### config.mk
export PLATFORM = asap7
export DESIGN_NAME = parity_check_pipe_flat
export DESIGN_NICKNAME = d
export VERILOG_FILES = /design/src/rtl/parity_check_pipe_if.sv /design/src/rtl/parity_check_pipe.sv /design/src/flat_wrapper.sv
export SDC_FILE = /design/constraint.sdc
export NUM_CORES = 1
export LEC_CHECK = 0
export BUFFER_PORTS_ARGS = -buffer_cell BUFx2_ASAP7_75t_R
export CAP_MARGIN = 20
export CORE_ASPECT_RATIO = 1.2
export CORE_MARGIN = 1
export CORE_UTILIZATION = 39
export CORNER = TC
export CTS_CLUSTER_DIAMETER = 10
export DETAILED_ROUTE_END_ITERATION = 12
export PLACE_DENSITY_LB_ADDON = 0.1
export SLEW_MARGIN = 20
export SYNTH_ARGS = -nofsm -noshare
export SYNTH_HDL_FRONTEND = slang
export SYNTH_SLANG_ARGS = --single-unit
### constraint.sdc
# times in ps, capacitances in fF
create_clock -name clk -period 300 [get_ports clk]
set_clock_uncertainty 5 [all_clocks]
set_input_delay 30 -clock clk [delete_from_list [all_inputs] [get_ports clk]]
set_output_delay 30 -clock clk [all_outputs]
set_load 2 [all_outputs]
### src/rtl/parity_check_pipe_if.sv
// Bundle for the parity checker: word input, clear strobe and check results.
// The master modport is the word source and status consumer. The slave modport is the checker.
interface parity_check_pipe_if #(
    parameter int WIDTH = 64,
    parameter int CNT_W = 16
);
    logic             in_valid;
    logic [WIDTH-1:0] in_data;
    logic             in_par;
    logic             clr_cnt;
    logic             out_valid;
    logic             out_err;
    logic             err_sticky;
    logic [CNT_W-1:0] err_cnt;

    modport master (
        output in_valid, in_data, in_par, clr_cnt,
        input  out_valid, out_err, err_sticky, err_cnt
    );

    modport slave (
        input  in_valid, in_data, in_par, clr_cnt,
        output out_valid, out_err, err_sticky, err_cnt
    );
endinterface

### src/rtl/parity_check_pipe.sv
// Pipelined parity checker: a registered 6-input XOR tree over {par, data}, a valid pipe
// running alongside it, a compare stage, and a sticky error flag with a saturating error count.
module parity_check_pipe #(
    parameter int WIDTH = 64,
    parameter bit ODD   = 1'b0,
    parameter int CNT_W = 16
) (
    input logic           clk,
    input logic           rst,
    parity_check_pipe_if.slave bus
);
    function automatic int ceil6(input int n);
        return (n + 5) / 6;
    endfunction

    function automatic int tree_depth(input int n);
        int m = n;
        int d = 1;
        while (m > 6) begin
            m = ceil6(m);
            d++;
        end
        return d;
    endfunction

    // Input width of tree level k.
    function automatic int level_width(input int n0, input int k);
        int n = n0;
        for (int i = 0; i < k; i++) n = ceil6(n);
        return n;
    endfunction

    // Bit offset of level k's outputs inside the flattened tree register.
    function automatic int level_off(input int n0, input int k);
        int o = 0;
        for (int i = 0; i < k; i++) o += level_width(n0, i + 1);
        return o;
    endfunction

    localparam int N0    = WIDTH + 1;
    localparam int DEPTH = tree_depth(N0);
    localparam int TOTAL = level_off(N0, DEPTH);

    logic [N0-1:0]    vec;
    logic [TOTAL-1:0] tree_d, tree_q;
    logic [DEPTH-1:0] vld_pipe_d, vld_pipe_q;
    logic             out_valid_d, out_valid_q;
    logic             out_err_d, out_err_q;
    logic             err_sticky_d, err_sticky_q;
    logic [CNT_W-1:0] err_cnt_d, err_cnt_q;

    assign vec = {bus.in_par, bus.in_data};

    for (genvar k = 0; k < DEPTH; k++) begin : g_lvl
        localparam int NI  = level_width(N0, k);
        localparam int NO  = ceil6(NI);
        localparam int PW  = 6 * NO;
        localparam int OFF = level_off(N0, k);

        logic [NI-1:0] src;
        logic [PW-1:0] pad;

        if (k == 0) begin : g_src
            assign src = vec;
        end else begin : g_src
            assign src = tree_q[level_off(N0, k - 1) +: NI];
        end

        assign pad = PW'(src);

        for (genvar j = 0; j < NO; j++) begin : g_xor
            assign tree_d[OFF + j] = ^pad[6*j +: 6];
        end
    end

    // NOTE: tree data is qualified by the valid pipe, so it needs no reset; only control state is reset.
    always_ff @(posedge clk) begin
        tree_q <= tree_d;
    end

    // NOTE: every signal assigned here gets a default first, so no latches are inferred.
    always_comb begin
        vld_pipe_d[0] = bus.in_valid;
        for (int i = 1; i < DEPTH; i++) vld_pipe_d[i] = vld_pipe_q[i-1];

        out_valid_d = vld_pipe_q[DEPTH-1];
        out_err_d   = vld_pipe_q[DEPTH-1] & (tree_q[TOTAL-1] ^ ODD);

        err_sticky_d = err_sticky_q;
        err_cnt_d    = err_cnt_q;
        if (bus.clr_cnt) begin
            err_sticky_d = 1'b0;
            err_cnt_d    = '0;
        end else if (out_err_q) begin
            err_sticky_d = 1'b1;
            if (err_cnt_q != '1) err_cnt_d = err_cnt_q + CNT_W'(1);
        end
    end

    // NOTE: reset is in the sensitivity list, so all outputs clear without waiting for a clock edge.
    always_ff @(posedge clk or posedge rst) begin
        if (rst) begin
            vld_pipe_q   <= '0;
            out_valid_q  <= 1'b0;
            out_err_q    <= 1'b0;
            err_sticky_q <= 1'b0;
            err_cnt_q    <= '0;
        end else begin
            vld_pipe_q   <= vld_pipe_d;
            out_valid_q  <= out_valid_d;
            out_err_q    <= out_err_d;
            err_sticky_q <= err_sticky_d;
            err_cnt_q    <= err_cnt_d;
        end
    end

    assign bus.out_valid  = out_valid_q;
    assign bus.out_err    = out_err_q;
    assign bus.err_sticky = err_sticky_q;
    assign bus.err_cnt    = err_cnt_q;
endmodule

### src/flat_wrapper.sv
// flat-port wrapper written by rule: the top's interface ports become plain ports
module parity_check_pipe_flat 
#(
    parameter int WIDTH = 64,
    parameter bit ODD   = 1'b0,
    parameter int CNT_W = 16
)
  (clk, rst, bus_in_valid, bus_in_data, bus_in_par, bus_clr_cnt, bus_out_valid, bus_out_err, bus_err_sticky, bus_err_cnt);
  parity_check_pipe_if #(.WIDTH(WIDTH), .CNT_W(CNT_W)) bus_i ();
  input logic clk;
  input logic rst;
  input wire logic [$bits(bus_i.in_valid)-1:0] bus_in_valid;
  input wire logic [$bits(bus_i.in_data)-1:0] bus_in_data;
  input wire logic [$bits(bus_i.in_par)-1:0] bus_in_par;
  input wire logic [$bits(bus_i.clr_cnt)-1:0] bus_clr_cnt;
  output wire logic [$bits(bus_i.out_valid)-1:0] bus_out_valid;
  output wire logic [$bits(bus_i.out_err)-1:0] bus_out_err;
  output wire logic [$bits(bus_i.err_sticky)-1:0] bus_err_sticky;
  output wire logic [$bits(bus_i.err_cnt)-1:0] bus_err_cnt;
  assign bus_i.in_valid = bus_in_valid;
  assign bus_i.in_data = bus_in_data;
  assign bus_i.in_par = bus_in_par;
  assign bus_i.clr_cnt = bus_clr_cnt;
  assign bus_out_valid = bus_i.out_valid;
  assign bus_out_err = bus_i.out_err;
  assign bus_err_sticky = bus_i.err_sticky;
  assign bus_err_cnt = bus_i.err_cnt;
  parity_check_pipe #(.WIDTH(WIDTH), .ODD(ODD), .CNT_W(CNT_W)) u_core (.clk(clk), .rst(rst), .bus(bus_i));
endmodule
# ---- Word-level counts from Yosys, hierarchy flattened
# Index checks and enable logic that the tools add are counted.
dict set report classes {
  eq_ne 1
  n_reduce_logical 17
  bitwise 1
  n_mux 5
  add_sub_neg 1
}
# operator n
set op_table {}
lappend op_table {{XOR reduction 6 bit} 14}
lappend op_table {{2-to-1 mux 16 bit} 3}
lappend op_table {{adder 16 x 1 -> 16 bit, second input constant} 1}
lappend op_table {{inequality test 16 bit, second input constant} 1}
lappend op_table {{nonzero test 2 bit} 2}
lappend op_table {{2-to-1 mux 1 bit} 2}
lappend op_table {{AND reduction 2 bit} 1}
lappend op_table {{bitwise AND 1 bit} 1}
dict set report word_totals {
  word_cells 31
  output_inout_bits 19
  register_bits 36
}

# ---- Depth between registers and ports, before layout
# Gate-level depths: netlist of the first run.
dict set report depth {
  ltp_word 4
  ltp_mapped 6
  mapped_depth_nobuf 4
}

# ---- Worst setup path before layout of the first run
# OpenSTA, ideal clock, no wires.
dict set report synth_path {
  path_kind {register to register}
  from {register u_core.err_cnt_q[0], in the netlist u_core.bus.err_cnt[0]}
  to {register u_core.err_cnt_q[2], in the netlist u_core.bus.err_cnt[2]}
  period_less_slack_ps 274.8
  setup_time_ps 28.3
  path_buffers 2
  arrival_ps 241.5
  setup_slack_ps 25.2
  path_stages_with_launch 7
  path_cell_list {DFFASRHQNx1 BUFx6f OR4x1 OR3x1 OR2x2 BUFx3 AOI221x1}
}
dict set report synth_via {
  elab_chain_cells 4
}
# item line_no
set synth_rtl {}
lappend synth_rtl {{from (decl)} parity_check_pipe.sv:50} ;# logic [CNT_W-1:0] err_cnt_d, err_cnt_q;
lappend synth_rtl {{from (signal assigned)} parity_check_pipe.sv:113} ;# err_cnt_q <= err_cnt_d;
lappend synth_rtl {{adder 16 x 1 -> 16 bit} parity_check_pipe.sv:96} ;# if (err_cnt_q != '1) err_cnt_d = err_cnt_q + CNT_W'(1);
lappend synth_rtl {{2-to-1 mux 16 bit} parity_check_pipe.sv:96}
lappend synth_rtl {{2-to-1 mux 16 bit} parity_check_pipe.sv:94} ;# end else if (out_err_q) begin
lappend synth_rtl {{2-to-1 mux 16 bit} parity_check_pipe.sv:91} ;# if (bus.clr_cnt) begin
# Several ways; a longest one is shown, not always the timed one. The select of a mux whose other input is x is not followed.
# A chain may end at the register's enable or synchronous reset.

# ---- Final worst setup path of the first run
dict set report layout_path {
  from {register u_core.err_cnt_q[7], in the netlist u_core.bus.err_cnt[7]}
  to {register u_core.err_cnt_q[5], in the netlist u_core.bus.err_cnt[5]}
}
dict set report layout_via {
  elab_chain_cells 3
}
# item line_no
set layout_rtl {}
lappend layout_rtl {{inequality test 16 bit} parity_check_pipe.sv:96}
lappend layout_rtl {{nonzero test 2 bit (no source line)} --}
lappend layout_rtl {{AND reduction 2 bit (no source line)} --}
# Every way passes these cells.

==> results.md, run 1 <==
- Hold_sp: bus_in_data[62]
- VDD IR max: ~2700 uV
- Total GRT Usage: 6.327%
- Post-synth top area cell: DFFASRHQNx1
- DIE AREA: 126.0 um2
- Wire length per cell: roughly 1.5 um
- Clock latency on the worst-skew pair: about 53 ps
- Synth cell types: 29
- Die W: between 10 and 15 um
- Top Layer Used: M5
- Initial Util: between 30% and 40%
- RR Startpoint: u_core.bus.err_cnt[7]
- Core box area: approximately 84 um2
- Reg2reg end: u_core.bus.err_cnt[5]
- Cells after synthesis: approximately 210
- Setup CP Type: reg2reg
- Fmax: between 3000 and 4000 MHz
- Worst hold slack: approximately 14 ps
- Vert. Die Dim: between 10 and 15 um
- Critical Path AT: around 310 ps
- Leakage: about 33 nW
- Reg2reg setup slack: 22 ps
- CTS tree: done
- Layout cell share with drive strength beyond 1: about three fifths
- HPWL Detailed: 516.6 um
- Worst-Margin Slew: 196.4 ps
- WL M2: approximately 220 um
- M3 wire length: roughly 290 um
- Max Cap Viol: 0
- Final net count: just over 400
- # resized after CTS: 0
- CP Max Fanout: 8
- Final setup viols: 0
- Outcome: completed
- Share of the synthesized area in the top cell type: between 20% and 30%
- Primary FF master, synth: DFFASRHQNx1
- Hold path depth: 3
- Cell area after synthesis: around 33 um2
- M4 Wirelength: approximately 76 um
- CTS clk-pin slew, worst paths: approximately 30 ps
- Drt pass-1 iters: 4
- Period utilization: 92.57%
- Design Power: ~0.43 mW
- Vias in the first global route: approximately 2500
- RSZ-0062 raised after global routing: no
- Element type at the critical path end: flip-flop
- CP startpoint kind: flip-flop
- Post-synthesis sequential area ratio: around 37%
- # port buffers: 87
- Via Count: about 2200
- Critical path required time: between 300 and 400 ps
- Largest net degree at the start of global routing: 23
- Gpl congestion: ~0.54
- Ranking of synthesized cells by area: DFFASRHQNx1, XNOR2x2, DFFHQNx1, XOR2x2, OA211x2
- Clk buf depth: 2
- CTS HTree Levels: 2
- Initial drt markers: 58
- Syn avg cell area: 0.1564 um2
- FF-to-FF path depth: 4
- I/O pin count: between 80 and 90
- Root Driver: BUFx2
- Final-report hold violation count: 0
- WL final: slightly above 600 um
- Minimum clock period: ~280 ps
- Yosys warns: 1
- First-pass GRT wire length: ~1000 um
- Vias per cell: ~5.4
- Power per cell area: slightly below 10000 mW/mm2
- #FFs+latches synth: 36
- Number of remaining DRC errors: 0
- Row cnt: 37
- Setup_tns: 0 ps
- Final slew viol count: 0
- Async SR Flop Fraction: 61.11%
- Slew HR: 38.62%
- Hold Path End: u_core.tree_q[10]
- Routed Antenna Nets: 0
- ANT cells: 0
- HP Class: in2reg
- Clock sinks: 36
- Grt total ovfl: 0
- Layout area overhead: 32.15%
- Total CTS buffers: 5
what timing repair did:
item                       4_1_cts  5_1_grt
hold buffers                     3        1
setup endpoints to repair        0        0
setup buffers                    0        0
hold endpoints to repair         2        1
how the worst max path moves through the flow:
stage / startpoint / to / slack, ps / cells after the start
after global placement: u_core.bus.err_cnt[7] / u_core.bus.err_cnt[5] / 30 / 4
after floorplan: u_core.bus.err_cnt[0] / u_core.bus.err_cnt[2] / 25 / 6
final: u_core.bus.err_cnt[7] / u_core.bus.err_cnt[5] / 22 / 4
after global routing: u_core.bus.err_cnt[7] / u_core.bus.err_cnt[5] / 15 / 4
after detailed placement: u_core.bus.err_cnt[7] / u_core.bus.err_cnt[5] / 29 / 4
after CTS: u_core.bus.err_cnt[7] / u_core.bus.err_cnt[5] / 22 / 4
critical path, cell delays in order (launching register included):
cell,delay [ps]
DFFASRHQNx1,77
OR4x1,51
OR3x1,50
NOR2x1,42
AO211x2,35
Yosys cell counts (2+ instances only):
| cell type | n |
|---|---|
| AND2x2 | 3 |
| XNOR2x2 | 52 |
| INVx1 | 28 |
| DFFASRHQNx1 | 22 |
| NOR2x1 | 15 |
| AOI221x1 | 6 |
| AND5x1 | 5 |
| XOR2x2 | 13 |
| OR2x2 | 3 |
| DFFHQNx1 | 14 |
| OR3x1 | 13 |
| OA211x2 | 12 |
| BUFx2 | 3 |
| BUFx6f | 2 |
| OR4x1 | 7 |
sequential cells by signal, indices dropped and copies added, names as in the netlist:
signal	flops
u_core.bus.err_cnt	16
u_core.bus.err_sticky	1
u_core.bus.out_err	1
u_core.bus.out_valid	1
u_core.tree_q	14
u_core.vld_pipe_q	3
cells by family (layout without fill, tap and decap cells):
family,Yosys count,after routing,share of synthesized area (%)
AO/OA/AOI/OAI,25,25,10.91
flip-flops,36,36,37.47
buffers and inverters,34,137,5.497
AND/OR/NAND/NOR,51,51,14.56
XOR/XNOR,65,65,31.44
other,1,22,0.1319
layout make-up:
cell class | instances | area, um2
Tap cell | 74 | 2.158
Fill cell | 475 | 39.80
Clock buffer | 8 | 0.6707
Timing Repair Buffer | 101 | 7.509
Multi-Input combinational cell | 141 | 18.87
Tie cell | 22 | 0.9623
Sequential cell | 36 | 12.42
Inverter | 28 | 1.225
metrics by stage:
stage	area, um2	setup WS (ps)	std cells	util (%)
3_5_place_dp	42.85	28.85	398	51.25
4_1_cts	43.74	22.11	409	52.31
3_3_place_gp	42.85	30.11	398	51.25
2_1_floorplan	34.07	25.21	233	-
6_report	43.81	22.30	410	52.40
5_1_grt	43.81	14.79	410	52.40
per-layer routing:
layer / vias to the layer above / track usage (%)
M1: 926 / -
M2: 1131 / 11.61
M3: 121 / 12.40
M4: 39 / 4.303
M5: 0 / 2.943
M6: 0 / 0
M7: - / 0
power breakdown:
part,internal (mW),switching [mW],total [mW]
logic,0.117,0.0612,0.179
registers,0.155,0.0139,0.169
clock network,0.0323,0.0457,0.0780
total,0.305,0.121,0.425
placed cells by master, fill, tap and decap left out, drive strengths merged:
cell type / synthesis / layout
AND2: 3 / 3
NOR3: 1 / 1
AND4: 1 / 1
AO21: 1 / 1
BUF: 6 / 109
NAND2: 1 / 1
OA211: 12 / 12
AND3: 1 / 1
AOI221: 6 / 6
DFFHQN: 14 / 14
OR5: 1 / 1
OA31: 1 / 1
OR4: 7 / 7
AO211: 1 / 1
AOI21: 1 / 1
OA21: 1 / 1
NOR2: 15 / 15
XNOR2: 52 / 52
AO32: 1 / 1
XOR2: 13 / 13
OR3: 13 / 13
TIEHI: 1 / 22
DFFASRHQN: 22 / 22
OAI21: 1 / 1
OR2: 3 / 3
AND5: 5 / 5
INV: 28 / 28
Power figures use the tool's default switching activity.
==> inputs of run 2 (changes only) <==
- CTS_BUF_LIST: default -> BUFx4_ASAP7_75t_R BUFx8_ASAP7_75t_R BUFx16f_ASAP7_75t_R
==> results.md, run 2 (synthesis results as in run 1) <==
- Routed Antenna Nets: 0
- WL final: roughly 620 um
- Grt total ovfl: 0
- Power per cell area: 10260 mW/mm2
- Seq pwr share: roughly 38%
- Place WS: a little under 30 ps
- Hold_sp: bus_in_valid
- Slowest cell delay on critical path: roughly 74 ps
- Design Area, Final: between 40 and 50 um2
- Clock sinks: 36
- Commonest non-fill, non-tap cell in the layout: BUFx2
- HP Class: in2reg
- CTS HTree Levels: 2
- Gate power share: between 30% and 40%
- # port buffers: 87
- Reg2reg end: u_core.bus.err_cnt[5]
- Layout Cells excl Fill: between 400 and 500
- Number of remaining DRC errors: 0
- Outcome: completed
- Row cnt: 37
- Crit path launch: u_core.bus.err_cnt[7]
- Slew HR: approximately two fifths
- Critical path cell sequence: OR4x1 -> OR3x1 -> NOR2x1 -> AO211x2
- RR Startpoint: u_core.bus.err_cnt[7]
- Most frequent cells in the layout: BUFx2, XNOR2x2, INVx1
- CP Max Fanout: 8
- Largest net degree at the start of global routing: 23
- Worst-Margin Slew: approximately 200 ps
- Setup CP Type: reg2reg
- Layout cell share with drive strength beyond 1: 57.91%
- Vert. Die Dim: between 10 and 15 um
- FF-to-FF path depth: 4
- ANT cells: 0
- Sw Ratio: around 27%
- Max reg flops: 16
- Wire length per cell: ~1.5 um
- Critical path required time: between 300 and 400 ps
- Total GRT Usage: under 10%
- Final net count: ~400
- DIE AREA: ~130 um2
- CTS clk-pin slew, worst paths: just over 20 ps
- Final core area utilization: roughly 53%
- Vias per cell: roughly 5.4
- Clk buf depth: 2
- Critical Path AT: between 300 and 400 ps
- DP Cell Count: just under 400
- Internal power: 0.3308 mW
- CTS tree: done
- Max Cap Viol: 0
- Final-report hold violation count: 0
- Setup_tns: 0 ps
- Layout area overhead: 32.81%
- Vias in the first global route: roughly 2500
- Hold Path End: u_core.vld_pipe_q[0]
- Fmax: roughly 3600 MHz
- Root Driver: BUFx4
- Post-route setup slack: about 23 ps
- RSZ-0062 raised after global routing: no
- Minimum clock period: ~280 ps
- Clock share of power: ~23%
- Initial Util: roughly two fifths
- Total CTS buffers: 5
- Die W: about 10 um
- Worst path slowest cell: DFFASRHQNx1
- Hold path depth: 3
- Net Switching: ~0.12 mW
- Leakage: ~33 nW
- # resized after CTS: 0
- Initial drt markers: 55
- VDD IR max: just under 3000 uV
- Gpl congestion: ~0.54
- Period utilization: between 90% and 100%
- Final setup viols: 0
- Via Count: 2229
- Drt pass-1 iters: 4
- Element type at the critical path end: flip-flop
- Reg2reg setup slack: ~23 ps
- CP startpoint kind: flip-flop
- Clock latency on the worst-skew pair: between 50 and 60 ps
- Core box area: roughly 84 um2
- Final slew viol count: 0
- I/O pin count: just under 90
- HPWL Detailed: 516.6 um
- First-pass GRT wire length: between 1000 and 1500 um
- Post-Place Cell Area: approximately 43 um2
[run 2: cell count changes in the layout (fill, tap and decap cells not counted), sizes merged]
cell	change
BUF	-1
[run 2: how the worst max path moves through the flow]
| stage | to | slack [ps] | cells past startpoint |
|---|---|---|---|
| after floorplan | u_core.bus.err_cnt[2] | 25 | 6 |
| after global placement | u_core.bus.err_cnt[5] | 30 | 4 |
| after detailed placement | u_core.bus.err_cnt[5] | 29 | 4 |
| after CTS | u_core.bus.err_cnt[5] | 23 | 4 |
| after global routing | u_core.bus.err_cnt[5] | 16 | 4 |
| final | u_core.bus.err_cnt[5] | 23 | 4 |
[run 2: timing repair]
| item | in CTS | in global routing |
|---|---|---|
| hold buffers | 3 | 0 |
| endpoints found under the hold margin | 2 | 0 |
| setup buffers | 0 | 0 |
[run 2: layer usage]
metal / GRT usage (%) / vias up / wire (um)
M1: - / 924 / -
M2: 11.61 / 1138 / 215
M3: 12.47 / 130 / 291
M4: 3.921 / 37 / 75
M5: 3.139 / 0 / 35
M6: 0 / 0 / 0
M7: 0 / - / 0
[run 2: area by class of cell]
cell class | count | area, um2
Fill cell | 472 | 39.58
Tie cell | 22 | 0.9623
Sequential cell | 36 | 12.42
Multi-Input combinational cell | 141 | 18.87
Inverter | 28 | 1.225
Timing Repair Buffer | 100 | 7.436
Tap cell | 74 | 2.158
Clock buffer | 8 | 0.9623
[run 2: power groups by stage]
stage                     clock network [mW]  logic, mW  registers (mW)
after floorplan                            0      0.148           0.171
after global placement                     0      0.179           0.174
after detailed placement                   0      0.179           0.174
after CTS                              0.106      0.180           0.170
after global routing                   0.110      0.187           0.171
final                                  0.104      0.179           0.169
[run 2: worst max-delay path, delay by kind of cell (launching register included)]
kind	cells	cell delay (ps)
and+or+nand+nor	3	144
AOI/OAI and AO/OA	1	35
DFF	1	74
[run 2: through the flow]
| stage | hold WS, ps | power, mW |
|---|---|---|
| 2_1_floorplan | 14.62 | 0.3190 |
| 5_1_grt | 2.291 | 0.4675 |
| 3_3_place_gp | 30.39 | 0.3526 |
| 4_1_cts | 2.226 | 0.4561 |
| 6_report | 4.318 | 0.4518 |
| 3_5_place_dp | 30.46 | 0.3534 |
==> inputs of run 3 (changes only) <==
- BUFFER_PORTS_ARGS: -buffer_cell BUFx2_ASAP7_75t_R -> -buffer_cell BUFx3_ASAP7_75t_R
==> results.md, run 3 (synthesis results as in run 1) <==
- ANT cells: 0
- HPWL Detailed: 514.8 um
- Core box area: about 84 um2
- Clk buf depth: 2
- Gate power share: 40.1%
- Post-Place Cell Area: 44.12 um2
- Outcome: completed
- Root Driver: BUFx4
- Power per cell area: a little over 10000 mW/mm2
- # resized after CTS: 0
- Final setup viols: 0
- CP Max Fanout: 8
- CP startpoint kind: flip-flop
- Vias per cell: about 5.5
- HP Class: in2reg
- DP Cell Count: 398
- Period utilization: 91.12%
- Layout area overhead: 36.98%
- Layout cell share with drive strength beyond 1: between 50% and 60%
- Worst hold slack: about 12 ps
- Net Switching: about 0.12 mW
- Routed Antenna Nets: 0
- Total GRT Usage: 6.297%
- Total CTS buffers: 5
- Final slew viol count: 0
- Vert. Die Dim: about 12 um
- # port buffers: 87
- Fmax: 3658 MHz
- Layout Cells excl Fill: roughly 400
- Element type at the critical path end: flip-flop
- Sw Ratio: roughly a quarter
- Largest net degree at the start of global routing: 23
- Initial Util: between 30 and 40%
- Final-report hold violation count: 0
- Minimum clock period: 273.4 ps
- Setup_tns: 0 ps
- Commonest non-fill, non-tap cell in the layout: BUFx3
- Clock share of power: a little under a quarter
- CTS clk-pin slew, worst paths: approximately 22 ps
- First-pass GRT wire length: 1044 um
- WL final: a little over 600 um
- Critical path required time: 335 ps
- Design Area, Final: around 45 um2
- Setup CP Type: reg2reg
- Gpl congestion: between 0.5 and 0.6
- Drt pass-1 iters: 3
- Grt total ovfl: 0
- Max Cap Viol: 0
- Initial drt markers: 42
- I/O pin count: 88
- Worst-Margin Slew: between 150 and 200 ps
- Final net count: about 400
- RSZ-0062 raised after global routing: no
- Via Count: approximately 2300
- DIE AREA: ~130 um2
- CTS HTree Levels: 2
- Vias in the first global route: around 2400
- Seq pwr share: a little over a third
- Internal power: about 0.34 mW
- Post-CTS setup buffers: 0
- Wire length per cell: approximately 1.5 um
- Leakage: 36.85 nW
- Most frequent cells in the layout: BUFx3, XNOR2x2, INVx1
- Slew HR: 39.85%
- Critical Path AT: 309 ps
- CTS tree: done
- Number of remaining DRC errors: 0
- Clock latency on the worst-skew pair: 56 ps
- Clock sinks: 36
- Row cnt: 37
- Die W: roughly 10 um
- Reg2reg setup slack: about 27 ps
- Max reg flops: 16
- VDD IR max: 2731 uV
==> run 3: cell count changes in the layout (fill, tap and decap cells not counted) <==
cell / previous run / this run
BUFx2: 90 / 4
BUFx3: 10 / 97
INVx3: 0 / 1
BUFx8: 2 / 0
BUFx16f: 0 / 1
==> run 3: stage by stage <==
step,setup WS (ps),util (%),power (mW)
6_report,26.65,54.32,0.4612
3_3_place_gp,33.94,52.76,0.3588
3_5_place_dp,27.26,52.76,0.3599
2_1_floorplan,25.21,-,0.3190
4_1_cts,25.97,54.23,0.4659
5_1_grt,16.20,54.32,0.4790
==> run 3: layout make-up <==
class | instances | area, um2
clock buffer | 7 | 0.9331
clock inverter | 1 | 0.07290
fill | 480 | 38.20
inverter | 28 | 1.225
multi-input combinational | 141 | 18.87
sequential | 36 | 12.42
tap | 74 | 2.158
tie | 22 | 0.9623
timing repair buffer | 101 | 8.777
==> run 3: metal layers <==
layer	GRT usage (%)	vias to the layer above	wire (um)
M1	-	926	-
M2	11.39	1168	203
M3	12.45	136	282
M4	4.367	36	85
M5	2.878	0	36
M6	0	0	0
M7	0	-	0
==> run 3: worst paths after layout <==
kind                                        startpoint                     to  cells after the start
worst max-delay path            u_core.bus.err_cnt[10]  u_core.bus.err_cnt[5]                      4
worst min-delay path                   bus_in_data[62]      u_core.tree_q[10]                      3
worst max register to register  u_core.bus.err_cnt[10]  u_core.bus.err_cnt[5]                      4
worst min register to register       u_core.tree_q[13]     u_core.bus.out_err                      1
max in group asynchronous                          rst  u_core.bus.err_cnt[0]                      2
min in group asynchronous                          rst   u_core.bus.out_valid                      2
==> run 3: repair_timing <==
item                                   4_1_cts  5_1_grt
endpoints found under the hold margin        2        1
hold buffers                                 3        1
setup endpoints to repair                    0        0
==> run 3: worst max-delay path, cell delays in order (launching register included) <==
cell and delay (ps):
DFFASRHQNx1 69, OR4x1 53, OR3x1 51, NOR2x1 42, AO211x2 36
==> run 3: power by group through the flow <==
stage / logic (mW) / clock network [mW] / registers [mW]
2_1_floorplan: 0.148 / 0 / 0.171
3_3_place_gp: 0.185 / 0 / 0.174
3_5_place_dp: 0.186 / 0 / 0.174
4_1_cts: 0.187 / 0.109 / 0.169
5_1_grt: 0.195 / 0.114 / 0.171
6_report: 0.185 / 0.107 / 0.169
